File: config.mk
export PLATFORM = ihp-sg13g2
export DESIGN_NAME = rtc_bus_sequencer_flat
export DESIGN_NICKNAME = d
export VERILOG_FILES = /design/src/rtl/rtc_bus_pkg.sv /design/src/rtl/rtc_bus_sequencer_if.sv /design/src/rtl/rtc_slot_decoder.sv /design/src/rtl/rtc_bus_sequencer.sv /design/src/flat_wrapper.sv
export SDC_FILE = /design/constraint.sdc
export NUM_CORES = 1
export LEC_CHECK = 0
export CORE_MARGIN = 20
export CORE_UTILIZATION = 58
export CTS_CLUSTER_SIZE = 7
export DETAILED_ROUTE_END_ITERATION = 10
export DONT_BUFFER_PORTS = 1
export PLACE_DENSITY_LB_ADDON = 0.08
export SLEW_MARGIN = 10
export SYNTH_ARGS = -nofsm -noshare
export SYNTH_HDL_FRONTEND = slang
export SYNTH_SLANG_ARGS = --single-unit
File: constraint.sdc
create_clock -name reloj -period 1.9 [get_ports reloj]
set_clock_uncertainty 0.1 [all_clocks]
set_input_delay 0.38 -clock reloj [delete_from_list [all_inputs] [get_ports reloj]]
set_output_delay 0.38 -clock reloj [all_outputs]
set_load 0.005 [all_outputs]
File: src/rtl/rtc_bus_pkg.sv
// rtc_bus_pkg: shared definitions for the RTC bus sequencer.
//   - Command codes written by the PicoBlaze on the command port.
//   - FSM state encoding. StGap exists only when RTC_BUS_GAP_EN is defined.
//   - Phase windows, inclusive, in slot phase units (0..31). Strobes are asserted inside them.
//   - Default command port address.
package rtc_bus_pkg;

    localparam logic [7:0] CMD_ABORT  = 8'h00;
    localparam logic [7:0] CMD_READ   = 8'h01;
    localparam logic [7:0] CMD_WRITE  = 8'h02;
    localparam logic [7:0] CMD_SINGLE = 8'h03;

    localparam logic [7:0] PORT_CMD_DEFAULT = 8'h10;

    localparam int unsigned ADDR_START = 0;
    localparam int unsigned ADDR_END   = 9;
    localparam int unsigned AS_START   = 1;
    localparam int unsigned AS_END     = 6;
    localparam int unsigned CS_START   = 12;
    localparam int unsigned CS_END     = 27;
    localparam int unsigned STB_START  = 14;
    localparam int unsigned STB_END    = 25;

`ifdef RTC_BUS_GAP_EN
    typedef enum logic [2:0] {StIdle, StSync, StXfer, StGap, StDone} state_e;
`else
    typedef enum logic [2:0] {StIdle, StSync, StXfer, StDone} state_e;
`endif

    function automatic logic in_window(int unsigned phase, int unsigned lo, int unsigned hi);
        return (phase >= lo) && (phase <= hi);
    endfunction

endpackage

File: src/rtl/rtc_bus_sequencer_if.sv
// rtc_bus_sequencer_if: PicoBlaze command inputs and the RTC bus timing/strobe outputs.
//   master: sequencer side. It receives en_01/port_id/out_port and drives everything else.
//   slave : controller/observer side.
interface rtc_bus_sequencer_if #(
    parameter int unsigned SLOT_BITS = 5
);
    logic                 en_01;
    logic [7:0]           port_id;
    logic [7:0]           out_port;
    logic                 sync;
    logic [SLOT_BITS-1:0] cont_32;
    logic                 enable_cont_32;
    logic [4:0]           cont17;
    logic                 LE;
    logic                 AD_sel;
    logic                 AS;
    logic                 CS_n;
    logic                 RD_n;
    logic                 WR_n;
    logic                 busy;
    logic                 done;

    modport master (
        input  en_01, port_id, out_port,
        output sync, cont_32, enable_cont_32, cont17, LE, AD_sel, AS, CS_n, RD_n, WR_n,
        output busy, done
    );

    modport slave (
        output en_01, port_id, out_port,
        input  sync, cont_32, enable_cont_32, cont17, LE, AD_sel, AS, CS_n, RD_n, WR_n,
        input  busy, done
    );
endinterface

File: src/rtl/rtc_slot_decoder.sv
// rtc_slot_decoder: combinational compare of the slot phase against the strobe windows.
//   phase_i    : current cont_32 value
//   addr_win_o : address phase (AD_sel window)
//   as_win_o   : address strobe window
//   cs_win_o   : chip-select window
//   stb_win_o  : read/write strobe window
module rtc_slot_decoder
    import rtc_bus_pkg::*;
#(
    parameter int unsigned SLOT_BITS = 5
) (
    input  logic [SLOT_BITS-1:0] phase_i,
    output logic                 addr_win_o,
    output logic                 as_win_o,
    output logic                 cs_win_o,
    output logic                 stb_win_o
);
    int unsigned phase;

    assign phase      = 32'(phase_i);
    assign addr_win_o = in_window(phase, ADDR_START, ADDR_END);
    assign as_win_o   = in_window(phase, AS_START, AS_END);
    assign cs_win_o   = in_window(phase, CS_START, CS_END);
    assign stb_win_o  = in_window(phase, STB_START, STB_END);
endmodule

File: src/rtl/rtc_bus_sequencer.sv
// rtc_bus_sequencer: decodes PicoBlaze command writes into RTC bus transfer sequences.
//   reloj  : system clock, rising edge
//   resetM : asynchronous active-low reset
//   bus    : command inputs (en_01, port_id, out_port), slot timing (sync, cont_32,
//            enable_cont_32, cont17), direction LE, RTC strobes (AD_sel, AS, CS_n, RD_n,
//            WR_n), and status (busy, done)
// Optional feature: when RTC_BUS_GAP_EN is defined, a one-slot idle GAP follows XFER.
module rtc_bus_sequencer
    import rtc_bus_pkg::*;
#(
    parameter logic [7:0]  PORT_CMD  = PORT_CMD_DEFAULT,
    parameter int unsigned BURST_LEN = 17,
    parameter int unsigned SLOT_BITS = 5
) (
    input logic                 reloj,
    input logic                 resetM,
    rtc_bus_sequencer_if.master bus
);
    localparam logic [SLOT_BITS-1:0] PhaseMax = '1;
    localparam logic [SLOT_BITS-1:0] PhaseOne = {{(SLOT_BITS-1){1'b0}}, 1'b1};
    localparam logic [4:0]           LastIdx  = 5'(BURST_LEN - 1);

    state_e               state_q, state_d;
    logic [7:0]           cmd_q, cmd_d;
    logic                 le_q, le_d;
    logic [SLOT_BITS-1:0] cont_32_q, cont_32_d;
    logic                 en32_q, en32_d;
    logic [4:0]           cont17_q, cont17_d;
    logic                 ad_sel_q, ad_sel_d;
    logic                 as_q, as_d;
    logic                 cs_n_q, cs_n_d;
    logic                 rd_n_q, rd_n_d;
    logic                 wr_n_q, wr_n_d;

    logic busy, sync, cmd_wr, start_req, abort_req, last_slot, xfer_live;
    logic addr_win, as_win, cs_win, stb_win;

    rtc_slot_decoder #(
        .SLOT_BITS (SLOT_BITS)
    ) u_slot_decoder (
        .phase_i    (cont_32_q),
        .addr_win_o (addr_win),
        .as_win_o   (as_win),
        .cs_win_o   (cs_win),
        .stb_win_o  (stb_win)
    );

    always_comb begin
        busy = 1'b0;
        case (state_q)
            StSync, StXfer: busy = 1'b1;
`ifdef RTC_BUS_GAP_EN
            StGap:          busy = 1'b1;
`endif
            default:        busy = 1'b0;
        endcase
    end

    assign sync      = (state_q == StSync);
    assign cmd_wr    = bus.en_01 && (bus.port_id == PORT_CMD);
    assign start_req = cmd_wr && !busy &&
                       ((bus.out_port == CMD_READ) || (bus.out_port == CMD_WRITE) ||
                        (bus.out_port == CMD_SINGLE));
    assign abort_req = cmd_wr && busy && (bus.out_port == CMD_ABORT);
    assign last_slot = (cmd_q == CMD_SINGLE) || (cont17_q == LastIdx);

    always_comb begin
        state_d  = state_q;
        cmd_d    = cmd_q;
        le_d     = le_q;
        cont17_d = cont17_q;

        case (state_q)
            StIdle, StDone: begin
                cont17_d = '0;
                if (start_req) begin
                    state_d = StSync;
                    cmd_d   = bus.out_port;
                    le_d    = (bus.out_port == CMD_READ);
                end else begin
                    state_d = StIdle;
                end
            end
            StSync: begin
                state_d  = StXfer;
                cont17_d = '0;
            end
            StXfer: begin
                if (en32_q) begin
                    if (last_slot) begin
                        cont17_d = '0;
`ifdef RTC_BUS_GAP_EN
                        state_d  = StGap;
`else
                        state_d  = StDone;
`endif
                    end else begin
                        cont17_d = cont17_q + 5'd1;
                    end
                end
            end
`ifdef RTC_BUS_GAP_EN
            StGap: begin
                if (en32_q) begin
                    state_d = StDone;
                end
            end
`endif
            default: state_d = StIdle;
        endcase

        // Abort wins over a coincident slot tick or burst end.
        if (abort_req) begin
            state_d  = StIdle;
            cont17_d = '0;
        end
    end

    // The slot restarts from 0 after sync, so a pending wrap tick from the old slot is dropped.
    assign cont_32_d = sync ? '0 : cont_32_q + PhaseOne;
    assign en32_d    = !sync && (cont_32_q == PhaseMax);

    // Strobes need XFER both now and next: this blanks the cycle leaving SYNC (stale phase)
    // and the cycle after XFER ends or is aborted.
    assign xfer_live = (state_q == StXfer) && (state_d == StXfer);
    assign ad_sel_d  = xfer_live && addr_win;
    assign as_d      = xfer_live && as_win;
    assign cs_n_d    = !(xfer_live && cs_win);
    assign wr_n_d    = !(xfer_live && stb_win && !le_q);
    assign rd_n_d    = !(xfer_live && stb_win && le_q);

    always_ff @(posedge reloj or negedge resetM) begin
        if (!resetM) begin
            state_q   <= StIdle;
            cmd_q     <= CMD_ABORT;
            le_q      <= 1'b0;
            cont_32_q <= '0;
            en32_q    <= 1'b0;
            cont17_q  <= '0;
            ad_sel_q  <= 1'b0;
            as_q      <= 1'b0;
            cs_n_q    <= 1'b1;
            rd_n_q    <= 1'b1;
            wr_n_q    <= 1'b1;
        end else begin
            state_q   <= state_d;
            cmd_q     <= cmd_d;
            le_q      <= le_d;
            cont_32_q <= cont_32_d;
            en32_q    <= en32_d;
            cont17_q  <= cont17_d;
            ad_sel_q  <= ad_sel_d;
            as_q      <= as_d;
            cs_n_q    <= cs_n_d;
            rd_n_q    <= rd_n_d;
            wr_n_q    <= wr_n_d;
        end
    end

    assign bus.sync           = sync;
    assign bus.cont_32        = cont_32_q;
    assign bus.enable_cont_32 = en32_q;
    assign bus.cont17         = cont17_q;
    assign bus.LE             = le_q;
    assign bus.AD_sel         = ad_sel_q;
    assign bus.AS             = as_q;
    assign bus.CS_n           = cs_n_q;
    assign bus.RD_n           = rd_n_q;
    assign bus.WR_n           = wr_n_q;
    assign bus.busy           = busy;
    assign bus.done           = (state_q == StDone);
endmodule

File: src/flat_wrapper.sv
// flat-port wrapper written by rule: the top's interface ports become plain ports
module rtc_bus_sequencer_flat import rtc_bus_pkg::*;
#(
    parameter logic [7:0]  PORT_CMD  = PORT_CMD_DEFAULT,
    parameter int unsigned BURST_LEN = 17,
    parameter int unsigned SLOT_BITS = 5
)
  (reloj, resetM, bus_en_01, bus_port_id, bus_out_port, bus_sync, bus_cont_32, bus_enable_cont_32, bus_cont17, bus_LE, bus_AD_sel, bus_AS, bus_CS_n, bus_RD_n, bus_WR_n, bus_busy, bus_done);
  rtc_bus_sequencer_if #(.SLOT_BITS(SLOT_BITS)) bus_i ();
  input logic reloj;
  input logic resetM;
  input wire logic [$bits(bus_i.en_01)-1:0] bus_en_01;
  input wire logic [$bits(bus_i.port_id)-1:0] bus_port_id;
  input wire logic [$bits(bus_i.out_port)-1:0] bus_out_port;
  output wire logic [$bits(bus_i.sync)-1:0] bus_sync;
  output wire logic [$bits(bus_i.cont_32)-1:0] bus_cont_32;
  output wire logic [$bits(bus_i.enable_cont_32)-1:0] bus_enable_cont_32;
  output wire logic [$bits(bus_i.cont17)-1:0] bus_cont17;
  output wire logic [$bits(bus_i.LE)-1:0] bus_LE;
  output wire logic [$bits(bus_i.AD_sel)-1:0] bus_AD_sel;
  output wire logic [$bits(bus_i.AS)-1:0] bus_AS;
  output wire logic [$bits(bus_i.CS_n)-1:0] bus_CS_n;
  output wire logic [$bits(bus_i.RD_n)-1:0] bus_RD_n;
  output wire logic [$bits(bus_i.WR_n)-1:0] bus_WR_n;
  output wire logic [$bits(bus_i.busy)-1:0] bus_busy;
  output wire logic [$bits(bus_i.done)-1:0] bus_done;
  assign bus_i.en_01 = bus_en_01;
  assign bus_i.port_id = bus_port_id;
  assign bus_i.out_port = bus_out_port;
  assign bus_sync = bus_i.sync;
  assign bus_cont_32 = bus_i.cont_32;
  assign bus_enable_cont_32 = bus_i.enable_cont_32;
  assign bus_cont17 = bus_i.cont17;
  assign bus_LE = bus_i.LE;
  assign bus_AD_sel = bus_i.AD_sel;
  assign bus_AS = bus_i.AS;
  assign bus_CS_n = bus_i.CS_n;
  assign bus_RD_n = bus_i.RD_n;
  assign bus_WR_n = bus_i.WR_n;
  assign bus_busy = bus_i.busy;
  assign bus_done = bus_i.done;
  rtc_bus_sequencer #(.PORT_CMD(PORT_CMD), .BURST_LEN(BURST_LEN), .SLOT_BITS(SLOT_BITS)) u_core (.reloj(reloj), .resetM(resetM), .bus(bus_i));
endmodule
=== After elaboration in Yosys (flattened, before gate mapping) ===
Index checks and enable logic that the tools add are counted.

* Flip-flop bits (word level): 28
* Bits of input ports: 19
* Output and inout port bits: 20
* Word-level logic and storage cells: 76

* Add/sub/neg operators: 2
* Magnitude comparators: 7
* Equality and inequality tests: 12
* Multiplexer cells: 11
* Reduce and logical (&&, ||, !) cells: 33

{| class="wikitable"
|+ Operator list
! cell !! number
|-
| == test 8 x 2 -> 1 bit, second input constant || 3
|-
| 2-to-1 mux 5 bit || 4
|-
| logical AND 1 bit || 16
|-
| adder 5 x 1 -> 5 bit, second input constant || 2
|-
| == test 5 bit, second input constant || 2
|-
| >= comparator 5 x 4 -> 1 bit, second input constant || 2
|-
| less-or-equal comparator 5 bit, second input constant || 2
|-
| one-hot mux 5 bit (2 select lines) || 1
|-
| == test 3 x 2 -> 1 bit, second input constant || 3
|-
| 2-to-1 mux 3 bit || 3
|-
| one-hot mux 3 bit (3 select lines) || 1
|-
| == test 8 x 1 -> 1 bit, second input constant || 1
|-
| == test 8 x 5 -> 1 bit, second input constant || 1
|-
| logical NOT 8 bit || 1
|-
| logical NOT 1 bit || 6
|-
| >= comparator 5 x 1 -> 1 bit, second input constant || 1
|-
| less-or-equal comparator 5 x 3 -> 1 bit, second input constant || 1
|-
| less-or-equal comparator 5 x 4 -> 1 bit, second input constant || 1
|-
| AND reduction 2 bit || 2
|-
| OR reduction 2 bit || 2
|-
| == test 3 x 1 -> 1 bit, second input constant || 1
|-
| logical NOT 3 bit || 1
|-
| logical OR 1 bit || 3
|-
| != test 3 x 1 -> 1 bit, second input constant || 1
|-
| other kinds (3) || 4
|}

=== Longest topological paths before layout ===
Gate-level depths: netlist (run 1).

* Depth after elaboration: 14
* Gate-level depth with buffers: 6
* Mapped depth without buffers: 5

=== Modules after synthesis ===
Synthesis (run 1) repeated with hierarchy kept, for this count alone.

* Cells, all modules: 130
* Area, all modules: 2342.3 sq um

{| class="wikitable"
|+ Modules (own cells, without submodules)
! module !! times used !! cells an instance !! area each (sq um) !! sequential area each (sq um)
|-
| rtc_bus_sequencer || 1 || 121 || 2237.0 || 1322.7
|-
| rtc_slot_decoder || 1 || 9 || 105.2 || 0.0
|}

=== Worst setup path after synthesis (run 1) ===
Ideal clock, no wire load.

* Kind: in2reg
* Start point: input bus_port_id[6]
* End point: register u_core.cmd_q[0]
* Setup time: 0.122 ns
* Arrival: 1.257 ns
* Data required time: 1.678 ns
* Slack: 0.421 ns
* Cell stages on the path: 4
* Buffers on the path: 0
* Path through: nor4_2 -> nand4_1 -> nor4_2 -> mux2_1

* Word-level cells in the longest chain between the ends: 5

{| class="wikitable"
|+ RTL lines
! what !! RTL line !! text
|-
| start: declaration || flat_wrapper.sv:13 || <nowiki>input wire logic [$bits(bus_i.port_id)-1:0] bus_port_id;</nowiki>
|-
| == test 8 x 5 -> 1 bit || rtc_bus_sequencer.sv:60 || <nowiki>assign cmd_wr = bus.en_01 && (bus.port_id == PORT_CMD);</nowiki>
|-
| logical AND 1 bit || rtc_bus_sequencer.sv:60 ||
|-
| logical AND 1 bit (2 in a row) || rtc_bus_sequencer.sv:61 || <nowiki>assign start_req = cmd_wr && !busy &&</nowiki>
|-
| AND reduction 2 bit (no line) || n/a ||
|-
| end signal: assignment || rtc_bus_sequencer.sv:147 || <nowiki>cmd_q <= cmd_d;</nowiki>
|-
| end: declaration || rtc_bus_sequencer.sv:24 || <nowiki>logic [7:0] cmd_q, cmd_d;</nowiki>
|}

No other way between the ends.
A chain may end at the register's enable or synchronous reset.

=== Final worst setup path (run 1) ===
Ends and elaborated chain as after synthesis.

==> results of run 1 <==
[worst paths after layout]
check	start	cells after the start	end
min in group reloj	u_core.cmd_q[2]	1	u_core.cmd_q[2]
max reg2reg	u_core.state_q[0]	5	u_core.cmd_q[0]
min	resetM	0	u_core.state_q[1]
max	bus_port_id[6]	4	u_core.cmd_q[0]
max in group asynchronous	resetM	0	u_core.bus.WR_n
min reg2reg	u_core.cmd_q[2]	1	u_core.cmd_q[2]
[power by group]
part           switching [mW]  internal, mW  total (mW)
combinational          0.0234        0.0238      0.0471
clock                   0.110        0.0546       0.165
sequential             0.0204         0.789       0.810
total                   0.154         0.868        1.02
[cell usage in the layout, fill, tap and decap left out]
master | synthesis | routed
sg13g2_nand2b_1 | 1 | 1
sg13g2_a21oi_1 | 2 | 2
sg13g2_dfrbpq_1 | 27 | 27
sg13g2_or4_2 | 1 | 1
sg13g2_nor2b_2 | 1 | 1
sg13g2_o21ai_1 | 2 | 2
sg13g2_xor2_1 | 1 | 1
sg13g2_mux2_1 | 4 | 4
sg13g2_nor3_1 | 5 | 5
sg13g2_or2_1 | 2 | 2
sg13g2_nor2_1 | 13 | 13
sg13g2_buf_1 | 1 | 1
sg13g2_a21o_1 | 1 | 1
sg13g2_a221oi_1 | 5 | 5
sg13g2_nand2_1 | 9 | 9
sg13g2_nand3_1 | 6 | 6
sg13g2_nand3b_1 | 1 | 1
sg13g2_nor2b_1 | 7 | 7
sg13g2_nand4_1 | 6 | 6
sg13g2_buf_2 | 0 | 5
sg13g2_or3_1 | 2 | 2
sg13g2_a22oi_1 | 3 | 3
sg13g2_xnor2_1 | 4 | 4
sg13g2_nor4_1 | 6 | 6
sg13g2_and2_1 | 9 | 9
sg13g2_nor4_2 | 3 | 3
sg13g2_inv_1 | 11 | 12
[cells by family after synthesis]
kind of cell / share of synthesized area, %
buffers and inverters: 3.40
AND/OR/NAND/NOR: 29.0
multiplexers: 3.03
XOR/XNOR: 3.03
AO/OA/AOI/OAI: 6.43
flip-flops: 55.1
[cells in the mapped netlist (all sizes together)]
library cell	n
dfrbpq	27
nor2	13
inv	11
and2	9
nand2	9
nor4	9
nor2b	8
nand3	6
nand4	6
a221oi	5
nor3	5
mux2	4
xnor2	4
a22oi	3
a21oi	2
buf	2
o21ai	2
or2	2
or3	2
a21o	1
nand2b	1
nand3b	1
or4	1
xor2	1
[sequential cells by signal, summed over array words and instances (netlist names), 2 cells and up]
| signal | count |
|---|---|
| u_core.bus.cont17 | 5 |
| u_core.bus.cont_32 | 5 |
| u_core.cmd_q | 8 |
| u_core.state_q | 2 |
[metrics by stage]
step	instances	cell area, sq um	power (mW)	worst slack (ps)
after floorplan	134	2400	0.861	421
after global placement	133	2380	0.871	339
after detailed placement	133	2380	0.873	301
after CTS	139	2430	1.03	512
after global routing	139	2430	1.05	448
final	139	2430	1.02	529
[final cells by class]
class | count | area share [%]
flip-flops and latches | 27 | 54.3
multi-input cells | 94 | 40.8
inverters | 11 | 2.46
clock buffers | 5 | 1.86
repair buffers | 1 | 0.298
clock inverters | 1 | 0.224
[critical path, delay by kind of cell]
kind          cells  cell delay (ps)
mux               1              230
simple gates      3              760
[per-layer routing]
| metal | vias to the layer above | share of wire (%) | GRT usage [%] |
|---|---|---|---|
| Metal1 | 504 | - | - |
| Metal2 | 433 | 50 | 13.7 |
| Metal3 | 9 | 48 | 9.54 |
| Metal4 | 0 | 1.8 | 0 |
| Metal5 | - | 0 | 0 |
==> impl_metrics.tcl, run 1 <==
set metrics [dict create \
    worstPathCellList "nor4_2 -> nand4_1 -> nor4_2 -> mux2_1" \
    required_ps 1900 \
    relSlewSlack_pct 86.9 \
    worst_skew_pair.late_latency_ps 210 \
    number_of_vias_per_cell_after_detailed_routing 6.81 \
    setup_viol_count_final 0 \
    route.detailed.drc 0 \
    cp-end-kind "register" \
    netlist_instances 134 \
    first_pass_grt_wire_length_um 6660 \
    setup_crit_path_kind "input pin to register" \
    die_width_um 104 \
    cts-root-to-sink-buffers 2 \
    maxCapViolations 0 \
    coreArea_sq_um 3860 \
    fillers 189 \
    synthesis.nets 153 \
    fmaxAchievable_mhz 730 \
    die-area_sq_um 10900 \
    number_of_max_fanout_violations_in_the_final_report 0 \
    number_of_resized_instances_in_the_post_cts_repair_step 0 \
    cts.sinks 27 \
    areaGrowthSynthToFinish_pct 1.51 \
    detail_route.wl_per_cell_um 29.2 \
    dr.first_iter.drc_count 72 \
    cts_post_setup_buffers_inserted 0 \
    max_stage_delay_ps 360 \
    sequential_cell_area_sq_um 1320 \
    crit_path_max_fanout 7 \
    die_h_um 104 \
    gr-usage-all-layers_pct 5.67 \
    timing.critical_path.arrival_ps 1370 \
    maximum_number_of_pins_on_one_net_before_global_route_repair 28 \
    maxSlewViolCount 0 \
    report.final.hold_viol_count 0 \
    critical-path-slowest-cell "sg13g2_nor4_2" \
    top_cell_type_s_share_of_synthesized_area_pct 55.1 \
    cts_inserted_buffers 5 \
    synth.largest_area_cell "sg13g2_dfrbpq_1" \
    gp_routability_congestion 0.615 \
    metal4_wirelength_um 73 \
    io_buffers 0 \
    final.setup.tns_ps 0 \
    synthTopCellsByArea "sg13g2_dfrbpq_1 (55%), sg13g2_nor2_1 (3.9%), sg13g2_and2_1 (3.4%), sg13g2_a221oi_1 (3.0%), sg13g2_mux2_1 (3.0%)" \
    post_synth.cell_area_avg_sq_um 17.9 \
    initial_utilization_pct 62.1 \
    total_number_of_nets_in_the_final_design 159 \
    holdBufCountCts 0 \
    std_cell_rows 16 \
    unrepaired_setup_endpoints_after_global_routing "false" \
    cts_root_buf "sg13g2_buf_2" \
    min_period_over_period_pct 72.1 \
    vdd_ir_drop_max_uv 2560 \
    1st_pass_router_iterations 4 \
    dp_hpwl_um 3130 \
    num_io_pins 39 \
    dr_wl_metal3_um 1950 \
    finish.utilization_pct 63.1 \
    first_global_vias 982 \
    grt_antenna_before_repair 0 \
    worst_slew_pin_slew_ps 328 \
    outcome "finished clean" \
    h-tree-depth 2 \
    final_antenna_net_count 0 \
    hold_class "input pin to async pin" \
    synth-seq-area-share_pct 55.1 \
    routed-via-count 946 \
    hold-worst-slack_ps 167 \
    tritoncts_clock_tree "done" \
    cp_common_cell "sg13g2_nor4_2" \
    yosys_warnings 1 \
    layout-drive-gt1-share_pct 7.19 \
    synth_cell_types 27 \
    tap_cells 0 \
    multiInputGateArea_sq_um 994 \
    cellPowerDensity_nw_per_um2 419 \
    timing.reg2reg.setup_slack_ps 540 \
    routed_wirelength_um 4060 \
    path_clk_slew_ps 80 \
    timing.final.crit_period_ps 1370 \
    diodes 0 \
    metal2_length_um 2040 \
    syn_area_sq_um 2400 \
    setup.worst_path.start_class "input pin" \
    grt-ovfl-total 0 \
    postSynthRegisterBits 27 \
    power.static_leakage_nw 98.4 \
]
Power figures use the tool's default switching activity.
==> inputs of run 2 (changes only) <==
- ABC_AREA: not set -> 1
- CORE_UTILIZATION: 58 -> 54
- clock period: 1.9 -> 1.2 ns (I/O delays scaled with it)
==> run 2 against run 1 <==
Wire length is 2.4% higher. Sequential power grew 44%. Synthesized area rose by 1.9%. Global-route usage is 0.26 points lower. Highest routed layer unchanged. Critical endpoint is now u_core.bus.cont17[1]. Register-to-register slack worse by 440 ps. Utilization fell by 3.2 points. Setup slack got worse by 430 ps. Total power grew 42%. Final cell count is 28% higher. Die area up 5.8%. Combinational power decreased by 55%. Non-clock buffer count rose by 9.
==> impl_metrics.tcl, run 2 <==
set metrics [dict create \
    outcome "finished clean" \
    route.detailed.drc 0 \
    synth_cell_types 21 \
    power_switching_mw 0.191 \
    timing.final.crit_period_ps 1100 \
    synth-seq-area-share_pct 54.1 \
    areaGrowthSynthToFinish_pct 5.05 \
    number_of_vias_per_cell_after_detailed_routing 5.63 \
    clock_power_share_pct 18.2 \
    hold_class "input pin to async pin" \
    max_stage_delay_ps 240 \
    report.final.hold_viol_count 0 \
    synthTopCellsByArea "sg13g2_dfrbpq_1 (54%), sg13g2_nor2_1 (9.8%), sg13g2_nand2_1 (8.6%), sg13g2_nand3_1 (4.5%), sg13g2_inv_1 (4.2%)" \
    layout-drive-gt1-share_pct 10.7 \
    1st_pass_router_iterations 4 \
    share_seq_of_total_power_pct 80.3 \
    power.static_leakage_nw 114 \
    critical-path-slowest-cell "sg13g2_dfrbpq_1" \
    setup.worst_path.start_class "register" \
    setup_crit_path_kind "register to register" \
    place_ws_ps 42.7 \
    die_width_um 107 \
    grt-ovfl-total 0 \
    critPathBufInv 1 \
    unrepaired_setup_endpoints_after_global_routing "false" \
    total_number_of_nets_in_the_final_design 198 \
    holdBufCountCts 0 \
    maxSlewViolCount 0 \
    min_period_over_period_pct 91.6 \
    h-tree-depth 2 \
    largest_reg_flops 8 \
    grt_antenna_before_repair 0 \
    dp.cells 168 \
    crit_family "simple AND/OR/NAND/NOR gates" \
    netlist_instances 163 \
    top_cell_type_s_share_of_synthesized_area_pct 54.1 \
    timing.critical_path.from "u_core.state_q[0]" \
    synth.largest_area_cell "sg13g2_dfrbpq_1" \
    regMostFlops "u_core.cmd_q" \
    required_ps 1200 \
    std_cell_rows 17 \
    die_h_um 107 \
    post-route-cell-area_sq_um 2570 \
    maximum_number_of_pins_on_one_net_before_global_route_repair 28 \
    layout.cells.most_common_list "sg13g2_nor2_1 (31), sg13g2_nand2_1 (29), sg13g2_dfrbpq_1 (26), sg13g2_inv_1 (19), sg13g2_nand3_1 (12)" \
    gr-usage-all-layers_pct 5.41 \
    setup_slack_ps 100 \
    first_pass_grt_wire_length_um 6580 \
    io_buffers 0 \
    worst_skew_pair.late_latency_ps 200 \
    diodes 0 \
    coreArea_sq_um 4290 \
    vdd_ir_drop_max_uv 4670 \
    worst_slew_pin_slew_ps 209 \
    cp-end-kind "register" \
    syn_area_sq_um 2440 \
    synthesis.nets 182 \
    worstPathCellList "xnor2_1 -> buf_1 -> nor3_1 -> nand2_1 -> nand3_1 -> nand2_1 -> nand2_1" \
    cp_common_cell "sg13g2_nand2_1" \
    timing.critical_path.arrival_ps 1100 \
    hold-worst-slack_ps 27.9 \
    dr.first_iter.drc_count 20 \
    initial_utilization_pct 57.0 \
    num_io_pins 39 \
    dp_hpwl_um 3270 \
    final.setup.tns_ps 0 \
    commonest_non_fill_non_tap_cell_in_the_layout "sg13g2_nor2_1" \
    setup_viol_count_final 0 \
    p_int_mw 1.26 \
    yosysMostFrequentCell "sg13g2_nor2_1" \
    cts-root-to-sink-buffers 2 \
    critical_path_depth 7 \
    totalPowerFinal_mw 1.45 \
    reg2reg_launch_point "u_core.state_q[0]" \
    gp_routability_congestion 0.497 \
    routed_wirelength_um 4160 \
    synth_common_cells "sg13g2_nor2_1 (33), sg13g2_nand2_1 (29), sg13g2_dfrbpq_1 (27), sg13g2_inv_1 (19), sg13g2_nand3_1 (12)" \
    combPwrFrac_pct 1.5 \
    cellPowerDensity_nw_per_um2 566 \
    cts_inserted_buffers 5 \
    tritoncts_clock_tree "done" \
    cts_root_buf "sg13g2_buf_2" \
    yosys_warnings 1 \
    finish.utilization_pct 59.9 \
    die-area_sq_um 11500 \
    routed-via-count 1003 \
    maxCapViolations 0 \
    final_antenna_net_count 0 \
    postSynthRegisterBits 27 \
    swShare_pct 13.2 \
    number_of_max_fanout_violations_in_the_final_report 0 \
    finish.cell_count_without_fillers 178 \
    timing.reg2reg.worst_path_depth 7 \
    tap_cells 0 \
    fmaxAchievable_mhz 909 \
    crit_path_max_fanout 5 \
    dominantRegCellSynth "sg13g2_dfrbpq_1" \
    post_synth.cell_area_avg_sq_um 15.0 \
    path_clk_slew_ps 80 \
    relSlewSlack_pct 91.7 \
    dpl-instance-area_sq_um 2470 \
    cts.sinks 27 \
    detail_route.wl_per_cell_um 23.4 \
    first_global_vias 998 \
]
[run 2: final timing paths]
| kind | end | slack (ps) |
|---|---|---|
| max in group asynchronous | u_core.cmd_q[6] | 940 |
| min in group reloj | u_core.cmd_q[0] | 50 |
| min | u_core.bus.cont17[1] | 30 |
| min reg2reg | u_core.cmd_q[4] | 190 |
| max | u_core.bus.cont17[1] | 100 |
| max reg2reg | u_core.bus.cont17[1] | 100 |
[run 2: power by group through the flow]
stage | logic, mW | clock network, mW | registers (mW)
2_1_floorplan | 0.0174 | 0 | 1.19
3_3_place_gp | 0.0189 | 0 | 1.19
3_5_place_dp | 0.0201 | 0 | 1.19
4_1_cts | 0.0201 | 0.274 | 1.16
5_1_grt | 0.0237 | 0.306 | 1.16
6_report | 0.0214 | 0.265 | 1.17
[run 2: metal layers]
layer   wire (um)  track usage [%]  vias to the layer above
Metal1          -                -                      558
Metal2       2550             14.9                      435
Metal3       1550             7.71                       10
Metal4         66                0                        0
Metal5          0                0                        -
[run 2: layout make-up]
cell class	instances	area [sq um]
timing repair buffer	10	85.3
inverter	20	112
multi-input combinational	115	994
clock buffer	5	45.4
fill	245	1720
clock inverter	1	5.44
sequential	27	1320
[run 2: worst register-to-register path: stages, from the launching register on]
cell and delay [ps]:
sg13g2_dfrbpq_1 240, sg13g2_xnor2_1 130, sg13g2_buf_1 110, sg13g2_nor3_1 40
sg13g2_nand2_1 40, sg13g2_nand3_1 180, sg13g2_nand2_1 90, sg13g2_nand2_1 60
[run 2: what timing repair did]
item	4_1_cts	5_1_grt
endpoints found under the hold margin	0	0
gates resized for setup	0	4
setup endpoints to repair	0	15
setup buffers	0	4
[run 2: cells by family after synthesis]
group | synth area share, %
buf+inv | 5.49
mux | 0.742
flops | 54.1
xor+xnor | 2.97
simple gates | 35.2
compound gates | 1.48
==> inputs of run 3 (changes only) <==
--- a/config.mk
+++ b/config.mk
@@ -7,3 +7,2 @@
 export LEC_CHECK = 0
-export ABC_AREA = 1
 export CORE_MARGIN = 20
@@ -13,2 +12,3 @@
 export DONT_BUFFER_PORTS = 1
+export HOLD_SLACK_MARGIN = 0.03
 export PLACE_DENSITY_LB_ADDON = 0.08
--- a/constraint.sdc
+++ b/constraint.sdc
@@ -4,2 +4,2 @@
 set_output_delay 0.24 -clock reloj [all_outputs]
-set_load 0.005 [all_outputs]
+set_load 0.01 [all_outputs]
==> run 3 against run 2 <==
The flow now finishes with violations (fanout limit). Wire length grew 1.2%. Via count grew 2.8%. Critical path type unchanged. Final cell count shrank 7.9%. Register-to-register slack lost 30 ps. Sequential power grew 9%. Non-clock buffer count grew 16. Clock power shrank 2%. Die area shrank 1.2%. Total power grew 13%. Clock-buffer cell count is the same. Cell area grew 4.2%. Critical endpoint is now u_core.cmd_q[7]. Fmax shrank 2.4%.
==> impl_metrics.tcl, run 3 (same netlist as run 1, synthesis figures left out) <==
set metrics [dict create \
    outcome "complete, but fails checks" \
    violations_in_the_final_reports "fanout limit" \
    number_of_vias_per_cell_after_detailed_routing 6.29 \
    num_io_pins 39 \
    die_h_um 107 \
    finish.utilization_pct 66.8 \
    routed_wirelength_um 4210 \
    holdPathEnd "u_core.bus.LE" \
    metal4_wirelength_um 103 \
    initial_utilization_pct 59.9 \
    die-area_sq_um 11400 \
    largest_reg_flops 8 \
    final_antenna_net_count 0 \
    dr.first_iter.drc_count 58 \
    first_global_vias 1059 \
    dr_wl_metal3_um 2130 \
    setup_slack_ps 73.0 \
    maxCapViolations 0 \
    sequential_cell_area_sq_um 1330 \
    fillers 211 \
    worst_skew_pair.late_latency_ps 210 \
    cts-root-to-sink-buffers 2 \
    routed-via-count 1031 \
    timing.reg2reg.setup_slack_ps 70 \
    diodes 0 \
    min_period_over_period_pct 93.9 \
    required_ps 1200 \
    tritoncts_clock_tree "done" \
    setup.worst_path.start_class "register" \
    cp-end-kind "register" \
    worst_hold_path.num_cells 2 \
    crit_path_max_fanout 7 \
    relSlewSlack_pct 80.8 \
    worst_slew_pin_slew_ps 480 \
    first_pass_grt_wire_length_um 6680 \
    h-tree-depth 2 \
    timing.final.crit_period_ps 1130 \
    detail_route.wl_per_cell_um 25.7 \
    maximum_number_of_pins_on_one_net_before_global_route_repair 21 \
    commonest_non_fill_non_tap_cell_in_the_layout "sg13g2_dfrbpq_1" \
    metal2_length_um 1970 \
    multiInputGateArea_sq_um 1000 \
    power.static_leakage_nw 92.0 \
    setup_crit_path_kind "register to register" \
    coreArea_sq_um 4010 \
    total_number_of_nets_in_the_final_design 184 \
    grt-ovfl-total 0 \
    timing.hold.worst.start "bus_out_port[1]" \
    layout.cells.most_common_list "sg13g2_dfrbpq_1 (25), sg13g2_buf_1 (20), sg13g2_nor2_1 (13), sg13g2_inv_1 (11)" \
    route.detailed.drc 0 \
    hold-worst-slack_ps 88.5 \
    reg2reg_launch_point "u_core.state_q[0]" \
    cellPowerDensity_nw_per_um2 615 \
    maxSlewViolCount 0 \
    timing.critical_path.arrival_ps 1130 \
    die_width_um 107 \
    fmaxAchievable_mhz 887 \
    unrepaired_setup_endpoints_after_global_routing "false" \
    io_buffers 0 \
    regMostFlops "u_core.cmd_q" \
    hold_class "input pin to register" \
    std_cell_rows 16 \
    1st_pass_router_iterations 4 \
    grt_antenna_before_repair 0 \
    number_of_max_fanout_violations_in_the_final_report 1 \
    cts_inserted_buffers 5 \
    areaGrowthSynthToFinish_pct 11.5 \
    gr-usage-all-layers_pct 5.58 \
    path_clk_slew_ps 80 \
    timing.reg2reg.worst_path_depth 6 \
    cts.sinks 27 \
    tap_cells 0 \
    layout-drive-gt1-share_pct 9.15 \
    report.final.hold_viol_count 0 \
    setup_viol_count_final 0 \
    dp_hpwl_um 3280 \
    r2r-end "u_core.cmd_q[7]" \
    vdd_ir_drop_max_uv 2610 \
    cts_root_buf "sg13g2_buf_2" \
    gp_routability_congestion 0.631 \
    place_ws_ps -101 \
]
## run 3: layout make-up
| class | instances | share of cell area, % |
|---|---|---|
| Sequential cell | 27 | 49.6 |
| Multi-Input combinational cell | 94 | 37.4 |
| Timing Repair Buffer | 26 | 8.82 |
| Inverter | 11 | 2.31 |
| Clock buffer | 5 | 1.70 |
| Clock inverter | 1 | 0.204 |
## run 3: what timing repair did
item	4_1_cts	5_1_grt
hold buffers	2	3
setup buffers	0	2
setup endpoints to repair	0	8
gates resized for setup	0	3
endpoints found under the hold margin	8	20
## run 3: per-stage QoR
stage	TNS [ps]	std cells	area [sq um]	power, mW
after global placement	-609	151	2520	1.39
after detailed placement	-1000	151	2520	1.39
after floorplan	-481	134	2410	1.37
final	0	164	2670	1.64
after global routing	0	164	2670	1.70
after CTS	0	159	2610	1.64
## run 3: critical path: stages (launching register included)
cell	delay, ps
sg13g2_dfrbpq_2	220
sg13g2_nor2b_2	90
sg13g2_nor2_1	90
sg13g2_inv_2	60
sg13g2_or4_2	300
sg13g2_buf_1	100
sg13g2_and2_1	60
## run 3: per-layer routing
layer | up-vias | GRT usage (%) | share of wire (%)
Metal5 | - | 0 | 0
Metal4 | 0 | 0 | 2.4
Metal3 | 29 | 9.73 | 51
Metal2 | 448 | 13.0 | 47
Metal1 | 554 | - | -
## run 3: worst max path at each step
stage | from | to | depth (start not counted)
finish | u_core.state_q[0] | u_core.cmd_q[7] | 6
global route | u_core.state_q[0] | u_core.state_q[0] | 6
CTS | u_core.state_q[0] | u_core.state_q[0] | 6
detailed placement | bus_port_id[6] | u_core.state_q[0] | 5
global placement | bus_port_id[6] | u_core.bus.LE | 4
floorplan | bus_port_id[6] | u_core.cmd_q[0] | 4
## run 3: power breakdown
part           internal (mW)  total [mW]  switching [mW]
Clock                 0.0864       0.260           0.173
Sequential              1.25        1.28          0.0338
Combinational         0.0489       0.101          0.0517
Total                   1.38        1.64           0.259
